The PDK used here is IHP SG13G2 with a modified .lib file: the timing, capacitance and power values were changed, while the .lef, .gds and wire RC files are unchanged. All results below are for the modified .lib, and differ from what the original PDK gives.

File: src/rtl/pixel_pkg.sv
// -----------------------------------------------------------------------------
// pixel_pkg
// Shared definitions for the pixel write sink: default screen geometry and
// framebuffer address width, named colours, the sink FSM state type and the
// linear framebuffer address helper.
// -----------------------------------------------------------------------------
package pixel_pkg;

    // Default playfield geometry; 160*120 = 19200 fits in a 15-bit address.
    localparam int DEFAULT_SCREEN_W = 160;
    localparam int DEFAULT_SCREEN_H = 120;
    localparam int DEFAULT_ADDR_W   = 15;

    // 3-bit RGB colours used by the game datapaths.
    localparam logic [2:0] BLACK = 3'b000;
    localparam logic [2:0] RED   = 3'b100;

    // IDLE  : normal plot path
    // DRAIN : fill requested, flushing queued plots
    // FILL  : sweeping every framebuffer address with the fill colour
    typedef enum logic [1:0] {
        IDLE  = 2'd0,
        DRAIN = 2'd1,
        FILL  = 2'd2
    } sink_state_t;

    // Row-major linear address y*screen_w + x, returned at full 32-bit width
    // so the caller truncates to whatever framebuffer width it uses.
    function automatic logic [31:0] pixel_addr(input logic [7:0] x,
                                               input logic [6:0] y,
                                               input int         screen_w);
        return (32'(y) * 32'(screen_w)) + 32'(x);
    endfunction

endpackage : pixel_pkg

File: src/rtl/pixel_fifo.sv
// -----------------------------------------------------------------------------
// pixel_fifo
// Synchronous FIFO holding queued plot requests ({addr, colour}).
// Head data is presented combinationally (first-word fall-through) so the
// output stage can load it in the same cycle it pops.
//
// Ports:
//   clk        system clock, rising edge
//   reset      asynchronous, active-high reset (empties the FIFO)
//   push       write push_data into the tail (ignored when full)
//   push_data  entry to store
//   pop        discard the head entry (ignored when empty)
//   head       current head entry, valid when !empty
//   full       DEPTH entries stored
//   empty      no entries stored
//   count      occupancy, 0..DEPTH
// -----------------------------------------------------------------------------
module pixel_fifo
    import pixel_pkg::*;
#(
    parameter int WIDTH = DEFAULT_ADDR_W + 3,
    parameter int DEPTH = 8
) (
    input  logic                     clk,
    input  logic                     reset,
    input  logic                     push,
    input  logic [WIDTH-1:0]         push_data,
    input  logic                     pop,
    output logic [WIDTH-1:0]         head,
    output logic                     full,
    output logic                     empty,
    output logic [$clog2(DEPTH):0]   count
);

    localparam int PTR_W = $clog2(DEPTH);
    localparam int CNT_W = PTR_W + 1;
    localparam logic [CNT_W-1:0] DEPTH_C = CNT_W'(DEPTH);

    logic [WIDTH-1:0] mem [DEPTH];
    logic [PTR_W-1:0] wr_ptr;
    logic [PTR_W-1:0] rd_ptr;
    logic             do_push;
    logic             do_pop;

    assign do_push = push && !full;
    assign do_pop  = pop && !empty;

    assign full  = (count == DEPTH_C);
    assign empty = (count == '0);
    assign head  = mem[rd_ptr];

    // NOTE: registers are written with non-blocking assignments so every
    // flop samples pre-edge values, independent of statement order.
    always_ff @(posedge clk or posedge reset) begin
        if (reset) begin
            wr_ptr <= '0;
            rd_ptr <= '0;
            count  <= '0;
        end else begin
            // Power-of-two depth: pointers wrap naturally on overflow.
            if (do_push) wr_ptr <= wr_ptr + PTR_W'(1);
            if (do_pop)  rd_ptr <= rd_ptr + PTR_W'(1);
            unique case ({do_push, do_pop})
                2'b10:   count <= count + CNT_W'(1);
                2'b01:   count <= count - CNT_W'(1);
                default: count <= count;   // idle, or push and pop together
            endcase
        end
    end

    // NOTE: the storage array has no reset; the pointers/count define which
    // entries are valid, and leaving it unreset lets it map onto RAM.
    always_ff @(posedge clk) begin
        if (do_push) mem[wr_ptr] <= push_data;
    end

endmodule : pixel_fifo

File: src/rtl/pixel_write_sink.sv
// -----------------------------------------------------------------------------
// pixel_write_sink
// Receiving end of the plot/x/y/colour pixel stream. Each accepted plot is
// clipped against the screen, converted to a linear framebuffer address,
// queued, and issued on a single-beat write port with a ready handshake.
// A fill request flushes the queue and then writes the fill colour to every
// framebuffer address.
//
// Ports:
//   clk          system clock, rising edge
//   reset        asynchronous, active-high reset
//   plot         one-cycle plot strobe; x, y, colour sampled while high
//   x, y         pixel column / row
//   colour       3-bit RGB pixel value
//   busy         FIFO full or fill pending/active; plots dropped while high
//   fill_req     one-cycle whole-screen fill request (honoured in IDLE only)
//   fill_colour  fill colour, sampled with fill_req
//   fill_done    one-cycle pulse after the last fill write is accepted
//   mem_addr     framebuffer write address
//   mem_data     framebuffer write data
//   mem_we       write valid
//   mem_ready    write accepted when mem_we && mem_ready
//   overflow     sticky: a plot arrived while busy
//   clipped      sticky: a plot arrived with off-screen coordinates
// -----------------------------------------------------------------------------
module pixel_write_sink
    import pixel_pkg::*;
#(
    parameter int FIFO_DEPTH = 8,
    parameter int SCREEN_W   = DEFAULT_SCREEN_W,
    parameter int SCREEN_H   = DEFAULT_SCREEN_H,
    parameter int ADDR_W     = DEFAULT_ADDR_W
) (
    input  logic              clk,
    input  logic              reset,
    input  logic              plot,
    input  logic [7:0]        x,
    input  logic [6:0]        y,
    input  logic [2:0]        colour,
    output logic              busy,
    input  logic              fill_req,
    input  logic [2:0]        fill_colour,
    output logic              fill_done,
    output logic [ADDR_W-1:0] mem_addr,
    output logic [2:0]        mem_data,
    output logic              mem_we,
    input  logic              mem_ready,
    output logic              overflow,
    output logic              clipped
);

    localparam int ENTRY_W = ADDR_W + 3;
    localparam int CNT_W   = $clog2(FIFO_DEPTH) + 1;
    localparam logic [ADDR_W-1:0] LAST_ADDR = ADDR_W'(SCREEN_W * SCREEN_H - 1);

    sink_state_t        state;
    sink_state_t        state_next;

    logic               in_range;
    logic [ADDR_W-1:0]  plot_addr;
    logic               push;
    logic               pop;
    logic               transfer;
    logic               start_fill;
    logic               fill_last;

    logic               fifo_full;
    logic               fifo_empty;
    logic [CNT_W-1:0]   fifo_count;
    logic [ENTRY_W-1:0] fifo_head;

    logic [2:0]         fill_colour_q;
    logic [ADDR_W-1:0]  fill_cnt;

    // ---------------------------------------------------------------------
    // Input side: clipping, address generation, enqueue
    // ---------------------------------------------------------------------
    // busy is built only from registered state, so a pop in the current
    // cycle never lets a plot slip into a full FIFO.
    assign busy = fifo_full || (state != IDLE);

    assign in_range  = (32'(x) < SCREEN_W) && (32'(y) < SCREEN_H);
    assign plot_addr = ADDR_W'(pixel_addr(x, y, SCREEN_W));
    assign push      = plot && !busy && in_range;

    // ---------------------------------------------------------------------
    // Output stage handshake
    // ---------------------------------------------------------------------
    assign transfer = mem_we && mem_ready;

    // Reload from the queue when the stage is empty or being emptied this
    // cycle; the fill sweep owns the stage while in FILL.
    assign pop = (state != FILL) && !fifo_empty && (!mem_we || transfer);

    pixel_fifo #(
        .WIDTH (ENTRY_W),
        .DEPTH (FIFO_DEPTH)
    ) u_fifo (
        .clk       (clk),
        .reset     (reset),
        .push      (push),
        .push_data ({plot_addr, colour}),
        .pop       (pop),
        .head      (fifo_head),
        .full      (fifo_full),
        .empty     (fifo_empty),
        .count     (fifo_count)
    );

    // ---------------------------------------------------------------------
    // FSM
    // ---------------------------------------------------------------------
    always_ff @(posedge clk or posedge reset) begin
        if (reset) state <= IDLE;
        else       state <= state_next;
    end

    // NOTE: every signal driven here gets a default first, so no path can
    // leave one unassigned and infer a latch.
    always_comb begin
        state_next = state;
        start_fill = 1'b0;
        fill_last  = 1'b0;
        unique case (state)
            IDLE: begin
                if (fill_req) state_next = DRAIN;
            end
            DRAIN: begin
                // Queue empty and no write outstanding: the sweep may take
                // over the output stage.
                if ((fifo_count == '0) && !mem_we) begin
                    state_next = FILL;
                    start_fill = 1'b1;
                end
            end
            FILL: begin
                if (transfer && (fill_cnt == LAST_ADDR)) begin
                    state_next = IDLE;
                    fill_last  = 1'b1;
                end
            end
            default: state_next = IDLE;
        endcase
    end

    // ---------------------------------------------------------------------
    // Fill colour capture and sticky status flags
    // ---------------------------------------------------------------------
    always_ff @(posedge clk or posedge reset) begin
        if (reset) begin
            fill_colour_q <= BLACK;
            overflow      <= 1'b0;
            clipped       <= 1'b0;
        end else begin
            if ((state == IDLE) && fill_req) fill_colour_q <= fill_colour;
            if (plot && busy)                overflow <= 1'b1;
            if (plot && !busy && !in_range)  clipped  <= 1'b1;
        end
    end

    // ---------------------------------------------------------------------
    // Registered write port
    // ---------------------------------------------------------------------
    always_ff @(posedge clk or posedge reset) begin
        if (reset) begin
            mem_we    <= 1'b0;
            mem_addr  <= '0;
            mem_data  <= BLACK;
            fill_cnt  <= '0;
            fill_done <= 1'b0;
        end else begin
            fill_done <= fill_last;
            if (start_fill) begin
                mem_we   <= 1'b1;
                mem_addr <= '0;
                mem_data <= fill_colour_q;
                fill_cnt <= '0;
            end else if (state == FILL) begin
                if (transfer) begin
                    if (fill_last) begin
                        mem_we <= 1'b0;
                    end else begin
                        fill_cnt <= fill_cnt + ADDR_W'(1);
                        mem_addr <= fill_cnt + ADDR_W'(1);
                    end
                end
            end else if (pop) begin
                mem_we   <= 1'b1;
                mem_addr <= fifo_head[ENTRY_W-1:3];
                mem_data <= fifo_head[2:0];
            end else if (transfer) begin
                mem_we <= 1'b0;
            end
            // Otherwise a stalled write holds address and data stable.
        end
    end

endmodule : pixel_write_sink

File: config.mk
export PLATFORM = ihp-sg13g2
export DESIGN_NAME = pixel_write_sink
export DESIGN_NICKNAME = d
export VERILOG_FILES = /design/src/rtl/pixel_pkg.sv /design/src/rtl/pixel_fifo.sv /design/src/rtl/pixel_write_sink.sv
export SDC_FILE = /design/constraint.sdc
export NUM_CORES = 1
export LEC_CHECK = 0
export ABC_AREA = 1
export BUFFER_PORTS_ARGS = -buffer_cell sg13g2_buf_4
export CORE_ASPECT_RATIO = 1.25
export CORE_MARGIN = 35
export CORE_UTILIZATION = 28
export DETAILED_ROUTE_END_ITERATION = 8
export GPL_TIMING_DRIVEN = 0
export LIB_FILES = /design/modified/sg13g2_stdcell_typ_1p20V_25C.lib
export PLACE_DENSITY = 0.53
export SLEW_MARGIN = 10
export SYNTH_ARGS = -nofsm -noshare
export SYNTH_HDL_FRONTEND = slang
export SYNTH_SLANG_ARGS = --single-unit
File: constraint.sdc
create_clock -name clk -period 1.6 [get_ports clk]
set_input_delay 0.32 -clock clk [delete_from_list [all_inputs] [get_ports clk]]
set_output_delay 0.32 -clock clk [all_outputs]
set_load 0.02 [all_outputs]
File: ihp-sg13g2_excerpts/config.mk
# From ihp-sg13g2/config.mk (excerpt)
# A value set with ?= is a default, which the design's own settings replace.
export DONT_USE_CELLS += \
sg13g2_lgcp_1 \
sg13g2_sighold \
sg13g2_slgcp_1 \
sg13g2_dfrbp_2
export IO_PLACER_V ?= Metal2
export IO_PLACER_H ?= Metal3
export MIN_ROUTING_LAYER    ?= Metal2
export MAX_ROUTING_LAYER    ?= Metal5
File: ihp-sg13g2_excerpts/tech.lef
# From ihp-sg13g2/lef/sg13g2_tech.lef (excerpt)
LAYER Metal2
  TYPE ROUTING ;
  DIRECTION VERTICAL ;
  PITCH 0.48 ;
  WIDTH 0.20 ;
END Metal2
LAYER Metal3
  TYPE ROUTING ;
  DIRECTION HORIZONTAL ;
  PITCH 0.42 ;
  WIDTH 0.20 ;
END Metal3
LAYER Metal4
  TYPE ROUTING ;
  DIRECTION VERTICAL ;
  PITCH 0.48 ;
  WIDTH 0.20 ;
END Metal4
LAYER Metal5
  TYPE ROUTING ;
  DIRECTION HORIZONTAL ;
  PITCH 0.42 ;
  WIDTH 0.20 ;
END Metal5
# From ihp-sg13g2/lef/sg13g2_stdcell.lef (excerpt)
SITE CoreSite
  CLASS CORE ;
  SIZE 0.48 BY 3.78 ;
END CoreSite
File: ihp-sg13g2_excerpts/setRC.tcl
# From ihp-sg13g2/setRC.tcl (excerpt)
# Resistance in kohm and capacitance in pF, per um of wire. Final timing uses extracted values instead.
set_layer_rc -layer Metal2 -resistance 2.53519E-03 -capacitance 1.69121E-04
set_layer_rc -layer Metal3 -resistance 1.54329E-03 -capacitance 1.82832E-04
set_layer_rc -layer Metal4 -resistance 6.31424E-04 -capacitance 1.66454E-04
set_layer_rc -layer Metal5 -resistance 6.84051E-04 -capacitance 8.57431E-05
set_wire_rc -signal -resistance 2.07259E-03 -capacitance 1.73072E-04
set_wire_rc -clock -resistance 2.48603E-03 -capacitance 1.44812E-04
File: ihp-sg13g2_excerpts/modified/cells.lib
/* modified .lib: these are not the original PDK's values */
/* An excerpt, not the whole library; the values are the modified ones that the flow read. It holds,
   for a selection of cell families, the type with the most instances after synthesis of run 1. It
   also covers part of the worst setup path after synthesis of run 1. Delay tables are given for
   some arcs of that path, cut to the rows and columns near its slews and loads. Where several
   tables fit an arc's edges, the slowest sets its delay; tables that set no delay on this path are
   left out. Further tables are examples, with their first few index points only. Other cells,
   attributes and tables are omitted. */
/* /design/modified/sg13g2_stdcell_typ_1p20V_25C.lib (modified) */
library (sg13g2_stdcell_typ_1p20V_25C) {
  delay_model : table_lookup;
  capacitive_load_unit (1,pf);
  leakage_power_unit : "1pW";
  time_unit : "1ns";
  voltage_unit : "1V";
  nom_voltage : 1.2;
  power_lut_template (POWER_7x7ds1) {
    variable_1 : input_transition_time;
    variable_2 : total_output_net_capacitance;
  }
  lu_table_template (TIMING_DELAY_7x7ds1) {
    variable_1 : input_net_transition;
    variable_2 : total_output_net_capacitance;
  }
  power_lut_template (passive_POWER_7x1ds1) {
    variable_1 : input_transition_time;
  }
  cell (sg13g2_a21oi_1) {
    area : 9.072;
    cell_leakage_power : 62.9624;
    pin (Y) {
      direction : "output";
      function : "!((A1*A2)+B1)";
      timing () {
        related_pin : "A1";
        timing_sense : negative_unate;
        timing_type : combinational;
        cell_fall (TIMING_DELAY_7x7ds1) {
          index_1 ("0.0186, 0.0966");
          index_2 ("0.001, 0.0234");
          values ( \
            "0.0197436, 0.0671385", \
            "0.0343163, 0.0881435" \
          );
        }
      }
      internal_power () {
        related_pin : "B1";
        rise_power (POWER_7x7ds1) {
          index_1 ("0.0186, 0.0966, 0.174");
          index_2 ("0.001, 0.0234");
          values ( \
            "0.00171973, 0.00206285", \
            "0.00167415, 0.00187201", \
            "0.00179224, 0.00181331" \
          );
        }
      }
    }
    pin (A1) {
      direction : "input";
      capacitance : 0.0036167;
      rise_capacitance : 0.0035831;
      fall_capacitance : 0.0036503;
    }
    pin (A2) {
      direction : "input";
      capacitance : 0.00365939;
      rise_capacitance : 0.00371498;
      fall_capacitance : 0.00360379;
    }
    pin (B1) {
      direction : "input";
      capacitance : 0.00345395;
      rise_capacitance : 0.00353856;
      fall_capacitance : 0.00336935;
    }
  }
  cell (sg13g2_and2_1) {
    area : 9.072;
    cell_leakage_power : 152.747;
    pin (X) {
      direction : "output";
      function : "(A*B)";
      timing () {
        related_pin : "A";
        timing_sense : positive_unate;
        timing_type : combinational;
        cell_rise (TIMING_DELAY_7x7ds1) {
          index_1 ("0.0186, 0.0966");
          index_2 ("0.001, 0.0234");
          values ( \
            "0.0497231, 0.101311", \
            "0.0738654, 0.126184" \
          );
        }
      }
    }
    pin (A) {
      direction : "input";
      capacitance : 0.00322905;
      rise_capacitance : 0.00323135;
      fall_capacitance : 0.00322674;
    }
    pin (B) {
      direction : "input";
      capacitance : 0.00322087;
      rise_capacitance : 0.00328866;
      fall_capacitance : 0.00315308;
    }
  }
  cell (sg13g2_buf_1) {
    area : 7.2576;
    cell_leakage_power : 113.627;
    pin (X) {
      direction : "output";
      function : "A";
    }
    pin (A) {
      direction : "input";
      capacitance : 0.00328192;
      rise_capacitance : 0.00332446;
      fall_capacitance : 0.00323937;
    }
  }
  cell (sg13g2_buf_4) {
    area : 14.5152;
    pin (X) {
      direction : "output";
      function : "A";
      timing () {
        related_pin : "A";
        timing_sense : positive_unate;
        timing_type : combinational;
        cell_rise (TIMING_DELAY_7x7ds1) {
          index_1 ("0.0186, 0.0966, 0.174");
          index_2 ("0.001, 0.0936, 0.156");
          values ( \
            "0.0368486, 0.0761654, 0.0990569", \
            "0.0585322, 0.0984641, 0.121236", \
            "0.0738759, 0.115094, 0.137778" \
          );
        }
      }
    }
    pin (A) {
      direction : "input";
      capacitance : 0.00536812;
      rise_capacitance : 0.00559584;
      fall_capacitance : 0.00514041;
    }
  }
  cell (sg13g2_dfrbpq_1) {
    area : 48.9888;
    cell_leakage_power : 556.462;
    pin (Q) {
      direction : "output";
      function : "IQ";
      timing () {
        related_pin : "CLK";
        timing_sense : non_unate;
        timing_type : rising_edge;
        cell_rise (TIMING_DELAY_7x7ds1) {
          index_1 ("0.0186, 0.0966, 0.174");
          index_2 ("0.001, 0.0234");
          values ( \
            "0.109418, 0.155089", \
            "0.135718, 0.181791", \
            "0.153686, 0.199675" \
          );
        }
      }
    }
    pin (CLK) {
      direction : "input";
      capacitance : 0.00279738;
      rise_capacitance : 0.00299904;
      fall_capacitance : 0.0025621;
      internal_power () {
        rise_power (passive_POWER_7x1ds1) {
          index_1 ("0.0186, 0.0966");
          values ( \
            "0.0145818, 0.0140719" \
          );
        }
      }
    }
    pin (D) {
      direction : "input";
      capacitance : 0.00143382;
      rise_capacitance : 0.00142363;
      fall_capacitance : 0.00144402;
    }
    pin (RESET_B) {
      direction : "input";
      capacitance : 0.00513753;
      rise_capacitance : 0.00514756;
      fall_capacitance : 0.00512916;
    }
    ff (IQ,IQN) {
      clear : "RESET_B'";
      clocked_on : "CLK";
      next_state : "D";
    }
  }
  cell (sg13g2_inv_1) {
    area : 5.4432;
    cell_leakage_power : 59.223;
    pin (Y) {
      direction : "output";
      function : "!(A)";
      timing () {
        related_pin : "A";
        timing_sense : negative_unate;
        timing_type : combinational;
        cell_rise (TIMING_DELAY_7x7ds1) {
          index_1 ("0.0186, 0.0966, 0.174");
          index_2 ("0.001, 0.0234");
          values ( \
            "0.0191252, 0.0789541", \
            "0.0370451, 0.118462", \
            "0.0459971, 0.149758" \
          );
        }
      }
    }
    pin (A) {
      direction : "input";
      capacitance : 0.00352696;
      rise_capacitance : 0.00359062;
      fall_capacitance : 0.00346332;
    }
  }
  cell (sg13g2_mux2_1) {
    area : 18.144;
    cell_leakage_power : 152.73;
    pin (X) {
      direction : "output";
      function : "(!S*A0)+(S*A1)";
      timing () {
        related_pin : "A0";
        timing_sense : positive_unate;
        timing_type : combinational;
        cell_rise (TIMING_DELAY_7x7ds1) {
          index_1 ("0.0186, 0.0966");
          index_2 ("0.001, 0.0234");
          values ( \
            "0.0404365, 0.076582", \
            "0.0586134, 0.0949291" \
          );
        }
      }
    }
    pin (A0) {
      direction : "input";
      capacitance : 0.00305861;
      rise_capacitance : 0.00310531;
      fall_capacitance : 0.00301189;
    }
    pin (A1) {
      direction : "input";
      capacitance : 0.00317307;
      rise_capacitance : 0.00321959;
      fall_capacitance : 0.00312655;
    }
    pin (S) {
      direction : "input";
      capacitance : 0.00555534;
      rise_capacitance : 0.00560625;
      fall_capacitance : 0.00550443;
    }
  }
  cell (sg13g2_nand2_1) {
    area : 7.2576;
    cell_leakage_power : 76.3709;
    pin (Y) {
      direction : "output";
      function : "!(A*B)";
    }
    pin (A) {
      direction : "input";
      capacitance : 0.00406916;
      rise_capacitance : 0.00412797;
      fall_capacitance : 0.00401035;
    }
    pin (B) {
      direction : "input";
      capacitance : 0.00419915;
      rise_capacitance : 0.0043654;
      fall_capacitance : 0.00403288;
    }
  }
  cell (sg13g2_nand2_2) {
    area : 10.8864;
    pin (Y) {
      direction : "output";
      function : "!(A*B)";
      timing () {
        related_pin : "B";
        timing_sense : negative_unate;
        timing_type : combinational;
        cell_fall (TIMING_DELAY_7x7ds1) {
          index_1 ("0.0186, 0.0966, 0.174");
          index_2 ("0.001, 0.0468");
          values ( \
            "0.029515, 0.117203", \
            "0.0504728, 0.149735", \
            "0.0622391, 0.177499" \
          );
        }
      }
    }
    pin (A) {
      direction : "input";
      capacitance : 0.00788418;
      rise_capacitance : 0.00801475;
      fall_capacitance : 0.00775363;
    }
    pin (B) {
      direction : "input";
      capacitance : 0.00805551;
      rise_capacitance : 0.00839276;
      fall_capacitance : 0.00771827;
    }
  }
  cell (sg13g2_nor2_1) {
    area : 7.2576;
    cell_leakage_power : 53.9003;
    pin (Y) {
      direction : "output";
      function : "!(A+B)";
      internal_power () {
        related_pin : "B";
        rise_power (POWER_7x7ds1) {
          index_1 ("0.0186, 0.0966");
          index_2 ("0.001, 0.0234, 0.039");
          values ( \
            "0.00167468, 0.00198792, 0.0019898", \
            "0.00161214, 0.00179802, 0.00182465" \
          );
        }
      }
    }
    pin (A) {
      direction : "input";
      capacitance : 0.00410492;
      rise_capacitance : 0.00406644;
      fall_capacitance : 0.00414339;
    }
    pin (B) {
      direction : "input";
      capacitance : 0.00394073;
      rise_capacitance : 0.00404024;
      fall_capacitance : 0.00384121;
    }
  }
  cell (sg13g2_nor2_2) {
    area : 10.8864;
    pin (Y) {
      direction : "output";
      function : "!(A+B)";
      timing () {
        related_pin : "B";
        timing_sense : negative_unate;
        timing_type : combinational;
        cell_rise (TIMING_DELAY_7x7ds1) {
          index_1 ("0.0186, 0.0966");
          index_2 ("0.001, 0.0234");
          values ( \
            "0.0217426, 0.069522", \
            "0.0361094, 0.0932694" \
          );
        }
      }
    }
    pin (A) {
      direction : "input";
      capacitance : 0.00783448;
      rise_capacitance : 0.00777276;
      fall_capacitance : 0.0078962;
    }
    pin (B) {
      direction : "input";
      capacitance : 0.00756583;
      rise_capacitance : 0.00776401;
      fall_capacitance : 0.00736764;
    }
  }
  cell (sg13g2_nor2b_2) {
    area : 12.7008;
    pin (Y) {
      direction : "output";
      function : "!(A+!B_N)";
      timing () {
        related_pin : "B_N";
        timing_sense : positive_unate;
        timing_type : combinational;
        cell_rise (TIMING_DELAY_7x7ds1) {
          index_1 ("0.0186, 0.0966, 0.174, 0.3294");
          index_2 ("0.001, 0.0468");
          values ( \
            "0.0549901, 0.149787", \
            "0.0816088, 0.176489", \
            "0.099281, 0.194716", \
            "0.125227, 0.221782" \
          );
        }
      }
    }
    pin (A) {
      direction : "input";
      capacitance : 0.00765673;
      rise_capacitance : 0.00786777;
      fall_capacitance : 0.0074457;
    }
    pin (B_N) {
      direction : "input";
      capacitance : 0.00361863;
      rise_capacitance : 0.00367878;
      fall_capacitance : 0.00355849;
    }
  }
  cell (sg13g2_o21ai_1) {
    area : 9.072;
    cell_leakage_power : 89.9144;
    pin (Y) {
      direction : "output";
      function : "!((A1+A2)*B1)";
      timing () {
        related_pin : "A2";
        timing_sense : negative_unate;
        timing_type : combinational;
        cell_rise (TIMING_DELAY_7x7ds1) {
          index_1 ("0.0186, 0.0966");
          index_2 ("0.001, 0.0234");
          values ( \
            "0.0409387, 0.151455", \
            "0.0615282, 0.176394" \
          );
        }
      }
    }
    pin (A1) {
      direction : "input";
      capacitance : 0.00404586;
      rise_capacitance : 0.00415702;
      fall_capacitance : 0.0039347;
    }
    pin (A2) {
      direction : "input";
      capacitance : 0.00400872;
      rise_capacitance : 0.00423305;
      fall_capacitance : 0.00378439;
    }
    pin (B1) {
      direction : "input";
      capacitance : 0.00385156;
      rise_capacitance : 0.00395954;
      fall_capacitance : 0.00374357;
    }
  }
  cell (sg13g2_or4_1) {
    area : 14.5152;
    cell_leakage_power : 65.7778;
    pin (X) {
      direction : "output";
      function : "(A+B+C+D)";
      timing () {
        related_pin : "A";
        timing_sense : positive_unate;
        timing_type : combinational;
        cell_rise (TIMING_DELAY_7x7ds1) {
          index_1 ("0.0186, 0.0966, 0.174");
          index_2 ("0.001, 0.0234, 0.039");
          values ( \
            "0.0398545, 0.0809427, 0.107012", \
            "0.0652717, 0.10627, 0.132348", \
            "0.0828354, 0.124562, 0.150545" \
          );
        }
      }
    }
    pin (A) {
      direction : "input";
      capacitance : 0.00302778;
      rise_capacitance : 0.00304319;
      fall_capacitance : 0.00301238;
    }
    pin (B) {
      direction : "input";
      capacitance : 0.00292167;
      rise_capacitance : 0.00296273;
      fall_capacitance : 0.00288061;
    }
    pin (C) {
      direction : "input";
      capacitance : 0.00288334;
      rise_capacitance : 0.00294298;
      fall_capacitance : 0.0028237;
    }
    pin (D) {
      direction : "input";
      capacitance : 0.00278728;
      rise_capacitance : 0.00290929;
      fall_capacitance : 0.00266527;
    }
  }
  cell (sg13g2_tiehi) {
    area : 7.2576;
    cell_leakage_power : 35.4203;
    pin (L_HI) {
      direction : "output";
      function : "1";
    }
  }
  cell (sg13g2_xnor2_1) {
    area : 14.5152;
    cell_leakage_power : 134.389;
    pin (Y) {
      direction : "output";
      function : "!(A^B)";
      timing () {
        related_pin : "B";
        timing_sense : positive_unate;
        timing_type : combinational;
        when : "A";
        cell_rise (TIMING_DELAY_7x7ds1) {
          index_1 ("0.0186, 0.0966");
          index_2 ("0.001, 0.0234, 0.039");
          values ( \
            "0.0524154, 0.10387, 0.136832", \
            "0.0772549, 0.12987, 0.163138" \
          );
        }
      }
    }
    pin (A) {
      direction : "input";
      capacitance : 0.00522826;
      rise_capacitance : 0.00525913;
      fall_capacitance : 0.0051974;
    }
    pin (B) {
      direction : "input";
      capacitance : 0.00473213;
      rise_capacitance : 0.00475194;
      fall_capacitance : 0.00471232;
    }
  }
}
The following results are with the modified .lib, not the original.
Word-level counts from Yosys, hierarchy flattened
Memory sizes are Yosys's and may differ from the RTL's.
Index checks and enable logic that the tools add are counted.
Operators by class
  $add $sub $neg: 6
  multipliers: 1
  magnitude comparators: 2
  equal/unequal tests: 15
  mux-type cells: 27
  reduce and logical (&&, ||, !) cells: 34
Operator list (number)
  $mux 15: 7
  $add 15x1->15 const B: 1
  $add 15x8->15: 1
  $eq 15x15->1 const B: 1
  $logic_and 1x1->1: 13
  $mux 1: 12
  $ne 2x2->1 const B: 6
  $reduce_and 3->1: 4
  $mul 7x3->10 const B: 1
  $reduce_bool 2->1: 5
  $mux 3: 3
  $ne 3x3->1 const B: 3
  $lt 8x8->1 const B: 1
  $pmux 4 s2: 1
  $lt 7x7->1 const B: 1
  $add 3x1->3 const B: 2
  $mux 2: 3
  $pmux 2 s3: 1
  $reduce_bool 3->1: 2
  $logic_not 1->1: 5
  $add 4x1->4 const B: 1
  $eq 2x1->1 const B: 2
  $eq 2x2->1 const B: 2
  $eq 4x4->1 const B: 1
  other kinds (5): 6
Word-level totals
  flip-flop bits (word level): 52
  bits in writable memories: 144
  input bits: 26
  output and inout bits: 23
  word-level logic and storage cells: 98
  memories kept: 1
Memory list
  u_fifo.mem: depth 8, bits a word 18, rd ports 1, clocked after Yosys merged registers in 0, wr ports 1, RTL line pixel_fifo.sv:39  | logic [WIDTH-1:0] mem [DEPTH];

Depth between registers and ports, before layout
Gate-level depths: netlist of run 1.
  depth after elaboration: 8
  gate-level depth with buffers: 14
  mapped depth without buffers: 13

Cells and area by module
Synthesis of run 1 repeated with hierarchy kept, for this count alone.
Second synthesis, totals
  cells, all modules: 1029
  area total of the unflattened synthesis: 17335.6 um^2
Modules (own cells, without submodules)
  pixel_fifo: times used 1, cells each 724, area each 12836.0 um^2, seq. area each 7544.3 um^2
  pixel_write_sink: times used 1, cells each 305, area each 4499.6 um^2, seq. area each 2057.5 um^2

Least setup slack after synthesis of run 1
No wires, ideal clock.
  kind: input-to-reg
  start point: in y[3]
  end point: mem u_fifo.mem[3][16] (netlist bit)
  library setup time: 0.081 ns
  arrival time: 1.083 ns
  required time: 1.519 ns
  path slack: 0.435 ns
  stages on the path: 11
  path buffers: 1
  path through: xnor2_1 nor2_2 o21ai_1 nor2b_2 nand2_2 nor2_2 nand2_2 nor2_2 xnor2_1 buf_4 a21oi_1
Between the ends
  word-level cells in the longest chain between the ends: 6
  elaborated cells on any way between the ends: 8
  classes of those cells: add/sub: 1; mul: 1; order compare: 1; mux: 2; reduce/logical: 3
Ends and longest elaborated chain
  from (decl): RTL line pixel_write_sink.sv:38  | input logic [6:0] y,
  parallel branches: the longest is 6 deep, another holds $add 15x8->15
  to (decl): RTL line pixel_fifo.sv:39
Parallel ways; which one is timed is not known.

Final worst setup path of run 1
  start point: in y[4]
  end point: mem u_fifo.mem[3][2] (netlist bit)
Between the ends
  word-level cells in the longest chain between the ends: 6
Ends and longest elaborated chain
  $lt 7x7->1: RTL line pixel_write_sink.sv:82  | assign in_range = (32'(x) < SCREEN_W) && (32'(y) < SCREEN_H);
  $logic_and 1x1->1: RTL line pixel_write_sink.sv:82
  $logic_and 1x1->1: RTL line pixel_write_sink.sv:84  | assign push = plot && !busy && in_range;
  $logic_and 1x1->1: RTL line pixel_fifo.sv:45  | assign do_push = push && !full;
  $mux 1: RTL line pixel_fifo.sv:74  | if (do_push) mem[wr_ptr] <= push_data;
  $mux 1 (not written as such): RTL line pixel_fifo.sv:74
Every way passes these cells.

The excerpt's cells in the synthesized netlist of run 1
Instances and area
  a21oi_1: number 217, total area 1968.6 um^2
  nor2_1: number 207, total area 1502.3 um^2
  dfrbpq_1: number 196, total area 9601.8 um^2
  inv_1: number 83, total area 451.8 um^2
  o21ai_1: number 61, total area 553.4 um^2
  nand2_1: number 44, total area 319.3 um^2
  buf_1: number 35, total area 254.0 um^2
  xnor2_1: number 26, total area 377.4 um^2
  mux2_1: number 14, total area 254.0 um^2
  nand2_2: number 8, total area 87.1 um^2
  nor2_2: number 6, total area 65.3 um^2
  or4_1: number 3, total area 43.5 um^2
  and2_1: number 3, total area 27.2 um^2
  nor2b_2: number 2, total area 25.4 um^2
  buf_4: number 1, total area 14.5 um^2
  tiehi: number 1, total area 7.3 um^2
  other types (18): number 152, total area 1617.4 um^2
  total: number 1059, total area 17170.4 um^2

Worst setup path after synthesis of run 1, arc by arc
No wires, ideal clock.
Start of the path
  kind: input-to-reg
  arrival at the input port: 0.3200 ns
Arc by arc
  xnor2_1: timing arc A -> Y, edge in and out fall -> rise, input slew 0.0000 ns, fanout 2, output load 0.0125 pF, arc delay 0.0886 ns
  nor2_2: timing arc B -> Y, edge in and out rise -> fall, input slew 0.1008 ns, fanout 3, output load 0.0116 pF, arc delay 0.0438 ns
  o21ai_1: timing arc A2 -> Y, edge in and out fall -> rise, input slew 0.0288 ns, fanout 4, output load 0.0158 pF, arc delay 0.1171 ns
  nor2b_2: timing arc B_N -> Y, edge in and out rise -> rise, input slew 0.1328 ns, fanout 2, output load 0.0136 pF, arc delay 0.1161 ns
  nand2_2: timing arc B -> Y, edge in and out rise -> fall, input slew 0.0535 ns, fanout 2, output load 0.0106 pF, arc delay 0.0583 ns
  nor2_2: timing arc B -> Y, edge in and out fall -> rise, input slew 0.0484 ns, fanout 3, output load 0.0169 pF, arc delay 0.0637 ns
  nand2_2: timing arc A -> Y, edge in and out rise -> fall, input slew 0.0649 ns, fanout 2, output load 0.0131 pF, arc delay 0.0616 ns
  nor2_2: timing arc A -> Y, edge in and out fall -> rise, input slew 0.0525 ns, fanout 2, output load 0.0117 pF, arc delay 0.0580 ns
  xnor2_1: timing arc B -> Y, edge in and out rise -> rise, input slew 0.0516 ns, fanout 1, output load 0.0056 pF, arc delay 0.0736 ns
  buf_4: timing arc A -> X, edge in and out rise -> rise, input slew 0.0622 ns, fanout 8, output load 0.0287 pF, arc delay 0.0608 ns
  a21oi_1: timing arc A1 -> Y, edge in and out rise -> fall, input slew 0.0244 ns, fanout 1, output load 0.0014 pF, arc delay 0.0218 ns
At the end point
  arrival time: 1.0834 ns
  required time: 1.5185 ns
  path slack: 0.4351 ns

The following results are with the modified .lib, not the original.
==> results of run 1 <==
-- cell families after synthesis --
group                     after synthesis  synth area share
DFF                                   196             0.559
buffers and inverters                 156            0.0612
other                                   1          0.000423
muxes                                  14            0.0148
xor gates and xnor gates               30            0.0254
and+or+nand+nor                       328             0.152
AOI/OAI and AO/OA                     334             0.187
-- per-stage QoR --
stage	area, µm²	hold WS (ns)
5_1_grt	20900	0.182
3_5_place_dp	19400	0.179
3_3_place_gp	18900	0.178
4_1_cts	20900	0.182
6_report	20900	0.181
2_1_floorplan	18200	0.188
-- cell usage in the layout, fill, tap and decap left out, types with 4 or more instances in the layout --
master and n:
a21o_1 13, a21oi_1 217, a221oi_1 13, a22oi_1 28, buf_1 105, buf_16 16, buf_2 30, buf_4 49
buf_8 33, dfrbpq_1 196, inv_1 83, inv_2 5, mux2_1 14, nand2_1 44, nand2_2 8, nand2b_1 4
nand3_1 27, nor2_1 206, nor2_2 7, nor2b_1 6, nor3_1 9, o21ai_1 61, tiehi 144, xnor2_1 26
xor2_1 4
-- final cells by class --
class / instances / area, µm² / share of cell area
Buffer: 66 / 541 / 0.0258
Clock buffer: 53 / 1530 / 0.0733
Inverter: 90 / 510 / 0.0244
Multi-Input combinational cell: 706 / 6520 / 0.311
Sequential cell: 196 / 9600 / 0.459
Tie cell: 144 / 1050 / 0.0500
Timing Repair Buffer: 114 / 1180 / 0.0562
-- cell usage after synthesis, types with 3 or more instances --
cell	n	area, µm²
nand2_1	44	319
nand2_2	8	87.1
inv_1	83	452
nand2b_1	4	36.3
nor2_2	6	65.3
inv_2	5	36.3
xnor2_1	26	377
and2_1	3	27.2
nor2_1	207	1500
nor2b_1	6	54.4
a21oi_1	217	1970
dfrbpq_1	196	9600
nand3_1	27	245
a22oi_1	28	304
mux2_1	14	254
buf_2	30	272
xor2_1	4	58.1
nor3_2	3	49.0
o21ai_1	61	553
or4_1	3	43.5
a21o_1	13	165
nor3_1	9	81.6
a221oi_1	13	189
buf_1	35	254
-- report_power, final --
part	switching [mW]	internal, mW
Clock	1.77	2.90
Combinational	3.53	1.65
Sequential	0.874	12.7
-- metal layers --
metal / global-route usage / wire length [µm] / vias to the layer above
Metal1: - / - / 4188
Metal3: 0.0911 / 19300 / 290
Metal5: 0 / 0 / -
Metal4: 0.00409 / 3040 / 0
Metal2: 0.154 / 24300 / 4081
-- state kept, by name, indices dropped and copies added, names as in the netlist --
signal and cells:
mem_data 3, state 2, clipped 1, u_fifo.mem 144, fill_colour_q 3, u_fifo.rd_ptr 3, overflow 1, u_fifo.count 4
fill_cnt 15, u_fifo.wr_ptr 3, mem_addr 15, fill_done 1, mem_we 1
-- path summary, 6_finish.rpt --
path,from,to
min,overflow,overflow
max in group asynchronous,reset,fill_cnt[13]
max,y[4],u_fifo.mem[3][2]
max reg2reg,u_fifo.count[0],u_fifo.mem[3][2]
min reg2reg,overflow,overflow
min in group asynchronous,reset,u_fifo.wr_ptr[0]
-- what timing repair did --
action | CTS | global route
endpoints found under the setup margin | 0 | 46
gates resized for setup | 0 | 1
setup buffers | 0 | 0
==> impl_metrics.yaml, run 1 <==
run_status:
  status: "complete, but fails checks"
  violations: "max-fanout violations"
cts:
  ctsHoldBuffers: 0
  htree_levels: 5
  cts_buffers: 49
  clk_pin_slew_ns: 0.01
  numClockSinks: 196
  ctsRootBufferMaster: "buf_8"
  clkLatencyLatePin_ns: 0.21
  cts_tree: "built"
  cts_buffer_depth: 3
setup_path:
  startpoint_type: "primary input"
  critPathBufInv: 5
  slowest_delay_ns: 0.16
  critPathArrivalTime_ns: 1.55
  path_cells: "buf_4 -> nand2_1 -> nor2_1 -> nor2_2 -> nand2_2 -> nor2_2 -> nand2_1 -> nor2_1 -> buf_2 -> buf_1 -> buf_2 -> buf_1 -> nor2_1 -> a21oi_1"
  crit_path_max_fanout: 8
  slowest_stage: "nand2_2"
  cp.depth: 14
  reg2reg_depth: 14
  cpLargestDelayFamily: "simple AND/OR/NAND/NOR gates"
  cp_data_required_time_ns: 1.72
  crit_type: "in2reg"
  worstSetupEndpointType: "flip-flop"
  ff2ff_setup_slack_ns: 0.19
  cp_common_cell: "nor2_1"
die:
  tap-cell-count: 0
  fp-row-count: 72
  core_area_um2: 60200
  start_util: 0.285
  ios: 49
  die_y_um: 347
  die_width_um: 292
  die_area_um2: 101000
synthesis:
  synth_warnings: 1
  synth_cell_type_count: 34
  synth_flop_cell: "dfrbpq_1"
  syn-instance-count: 1059
  syn_area_per_cell_um2: 16.2
  syn-cell-area_um2: 17200
  synth-seq-cells: 196
  synth_seq_area_share: 0.559
timing:
  period_share: 0.892
  slew_viol_final: 0
  rsz0062_at_grt: "false"
  hold_violations: 0
  tns_ns: 0
  skew_ns: 0.00662
  fmax_ghz: 0.700
  slew_headroom: 0.893
  worst_pin_slew_ns: 0.268
  setup_slack_ns: 0.172
  period_needed_ns: 1.43
  drv_fanout: 1
  setup_violations: 0
global_route:
  grt_pass1_vias: 8610
  track_usage: 0.0607
  grt_pass1_wl_um: 67600
  overflow: 0
  grt_start_max_net_pins: 17
  antenna_found_initial: 0
drt:
  drt.antenna.violating_nets: 0
  wl_per_cell_um: 34.1
  drt_wl_total_um: 46700
  routed-via-count: 8559
  drt-vias-per-instance: 6.25
  drc: 0
  drtIter0Drc: 539
  dr.pass1.iters: 4
finish:
  final_core_util: 0.347
  area_delta_synth_final_pct: 21.8
  nets: 1393
  drive_gt1_frac: 0.115
  fillers: 3931
  instances_no_fill: 1369
  diodes: 0
min_path:
  hold_path_depth: 1
  hold_class: "reg2reg"
power:
  ir_drop_uv: 18500
  power.total_mw: 23.4
  power.leakage_nw: 1640
  cellPowerDensity_nw_per_um2: 1120
place:
  port_buffers: 48
  hpwlAfterDp_um: 36900
  place_congestion: 0.475
  place_ws_ns: -0.205
  dp.cells: 1316
flow_run:
  max-cap-violations: 0
(Power assumes the default switching activity.)
==> run 2: changes to the inputs <==
- CELL_PAD_IN_SITES_DETAIL_PLACEMENT: default -> 1
- CELL_PAD_IN_SITES_GLOBAL_PLACEMENT: default -> 1
- MAX_ROUTING_LAYER: default -> Metal4
- PLACE_DENSITY: 0.53 -> 0.61
The following results are with the modified .lib, not the original.
==> run 2 against run 1 <==
  * Critical endpoint is now mem_addr[12]
  * Register-to-register slack is essentially flat
  * Highest routed layer unchanged
  * Utilization about the same
  * Sequential share of layout area barely moved
  * First-iteration DRC count decreased by 11%
  * The flow still finishes with violations (max-fanout violations)
  * Total power grew 0.37%
  * Clock power about the same
  * Critical path depth down 1
==> impl_metrics.yaml, run 2 (synthesis results as in run 1) <==
setup_path:
  r2r-end: "mem_addr[12]"
  crit_path_max_fanout: 8
  cp_data_required_time_ns: 1.73
  reg2reg_depth: 13
  critPathBufInv: 8
  rr_startpoint: "u_fifo.rd_ptr[1]"
  critPathArrivalTime_ns: 1.53
  crit_type: "reg2reg"
  ff2ff_setup_slack_ns: 0.20
  worstSetupEndpointType: "flip-flop"
  cp_common_cell: "buf_1"
  slowest_stage: "inv_1"
  path_cells: "buf_1 -> inv_1 -> nor2_1 -> buf_1 -> buf_1 -> buf_1 -> buf_1 -> buf_1 -> buf_1 -> a22oi_1 -> a21oi_1 -> o21ai_1 -> o21ai_1"
  startpoint_type: "flip-flop"
  cpLargestDelayFamily: "buffers and inverters"
  slowest_delay_ns: 0.14
die:
  core_area_um2: 60200
  tap-cell-count: 0
  die_area_um2: 101000
  fp-row-count: 72
  die_y_um: 347
  ios: 49
  start_util: 0.285
  die_width_um: 292
finish:
  design_area_um2: 20900
  area_delta_synth_final_pct: 21.9
  mostFrequentLayoutCell: "a21oi_1"
  instances_no_fill: 1369
  diodes: 0
  multi_input_area_um2: 6520
  largest_register_ff_count: 144
  seq_area_um2: 9600
  regMostFlops: "u_fifo.mem"
  fillers: 4282
  drive_gt1_frac: 0.116
  reg_top3: "u_fifo.mem x144, fill_cnt x15, mem_addr x15"
  final_cell_mix: "a21oi_1 (217), nor2_1 (206), dfrbpq_1 (196), tiehi (144), buf_1 (105)"
  final_core_util: 0.347
  nets: 1393
drt:
  drc: 0
  dr.pass1.iters: 4
  drt_wl_total_um: 48800
  routed-via-count: 8359
  wl_per_cell_um: 35.7
  drt-vias-per-instance: 6.11
  drt.antenna.violating_nets: 0
  drtIter0Drc: 480
cts:
  htree_levels: 5
  clkLatencyLatePin_ns: 0.22
  cts_buffer_depth: 3
  cts_buffers: 49
  ctsRootBufferMaster: "buf_8"
  cts_tree: "built"
  postCtsSetupBuffers: 0
  numClockSinks: 196
  clk_pin_slew_ns: 0.01
timing:
  setup_slack_ns: 0.196
  holdWs_ns: 0.182
  skew_ns: 0.00607
  fmax_ghz: 0.712
  slew_viol_final: 0
  slew_headroom: 0.900
  period_share: 0.878
  setup_violations: 0
  tns_ns: 0
  hold_violations: 0
  rsz0062_at_grt: "false"
  worst_pin_slew_ns: 0.250
  period_needed_ns: 1.40
  drv_fanout: 1
place:
  place_congestion: 0.582
  hpwlAfterDp_um: 38800
  place_area_um2: 19400
  dp.cells: 1316
  port_buffers: 48
  place_ws_ns: -0.267
power:
  cellPowerDensity_nw_per_um2: 1120
  power.leakage_nw: 1580
  ir_drop_uv: 33000
  power.total_mw: 23.5
global_route:
  grt_pass1_vias: 8908
  track_usage: 0.0871
  grt_start_max_net_pins: 17
  grt_pass1_wl_um: 70300
  overflow: 0
  antenna_found_initial: 0
min_path:
  worstHoldStart: "overflow"
  hold_class: "reg2reg"
  hold_path_depth: 1
  hold-path-endpoint: "overflow"
run_status:
  violations: "max-fanout violations"
  status: "complete, but fails checks"
flow_run:
  max-cap-violations: 0
## run 2: changes by cell type in the layout (fill, tap and decap cells not counted)
cell     change
nand2_1      -1
nand2_2      +1
## run 2: power breakdown
part / internal (mW) / switching (mW)
logic: 1.65 / 3.59
registers: 12.7 / 0.871
clock network: 2.90 / 1.79
total: 17.2 / 6.25
## run 2: timing repair
action                                  CTS  global route
hold buffers                              0             0
gates resized for setup                   1             1
endpoints found under the setup margin    8            45
## run 2: worst max path at each step
stage | slack, ns | to | start | cells past startpoint
5_1_grt | 0.05 | mem_data[2] | u_fifo.rd_ptr[1] | 13
2_1_floorplan | 0.33 | clipped | reset | 1
3_3_place_gp | -0.15 | u_fifo.mem[1][9] | y[3] | 11
6_report | 0.20 | mem_addr[12] | u_fifo.rd_ptr[1] | 13
4_1_cts | 0.04 | u_fifo.mem[3][17] | x[7] | 14
3_5_place_dp | -0.27 | u_fifo.mem[1][9] | x[7] | 12
## run 2: area by class of cell
type	count	share of cell area
Buffer	66	0.0258
Clock buffer	53	0.0733
Inverter	90	0.0244
Multi-Input combinational cell	706	0.312
Sequential cell	196	0.459
Tie cell	144	0.0499
Timing Repair Buffer	114	0.0562
## run 2: layer usage
layer	track usage	wire (µm)	share of wire
Metal2	0.159	26600	0.54
Metal5	-	0	0
Metal3	0.0938	20100	0.41
Metal4	0.00645	2170	0.044
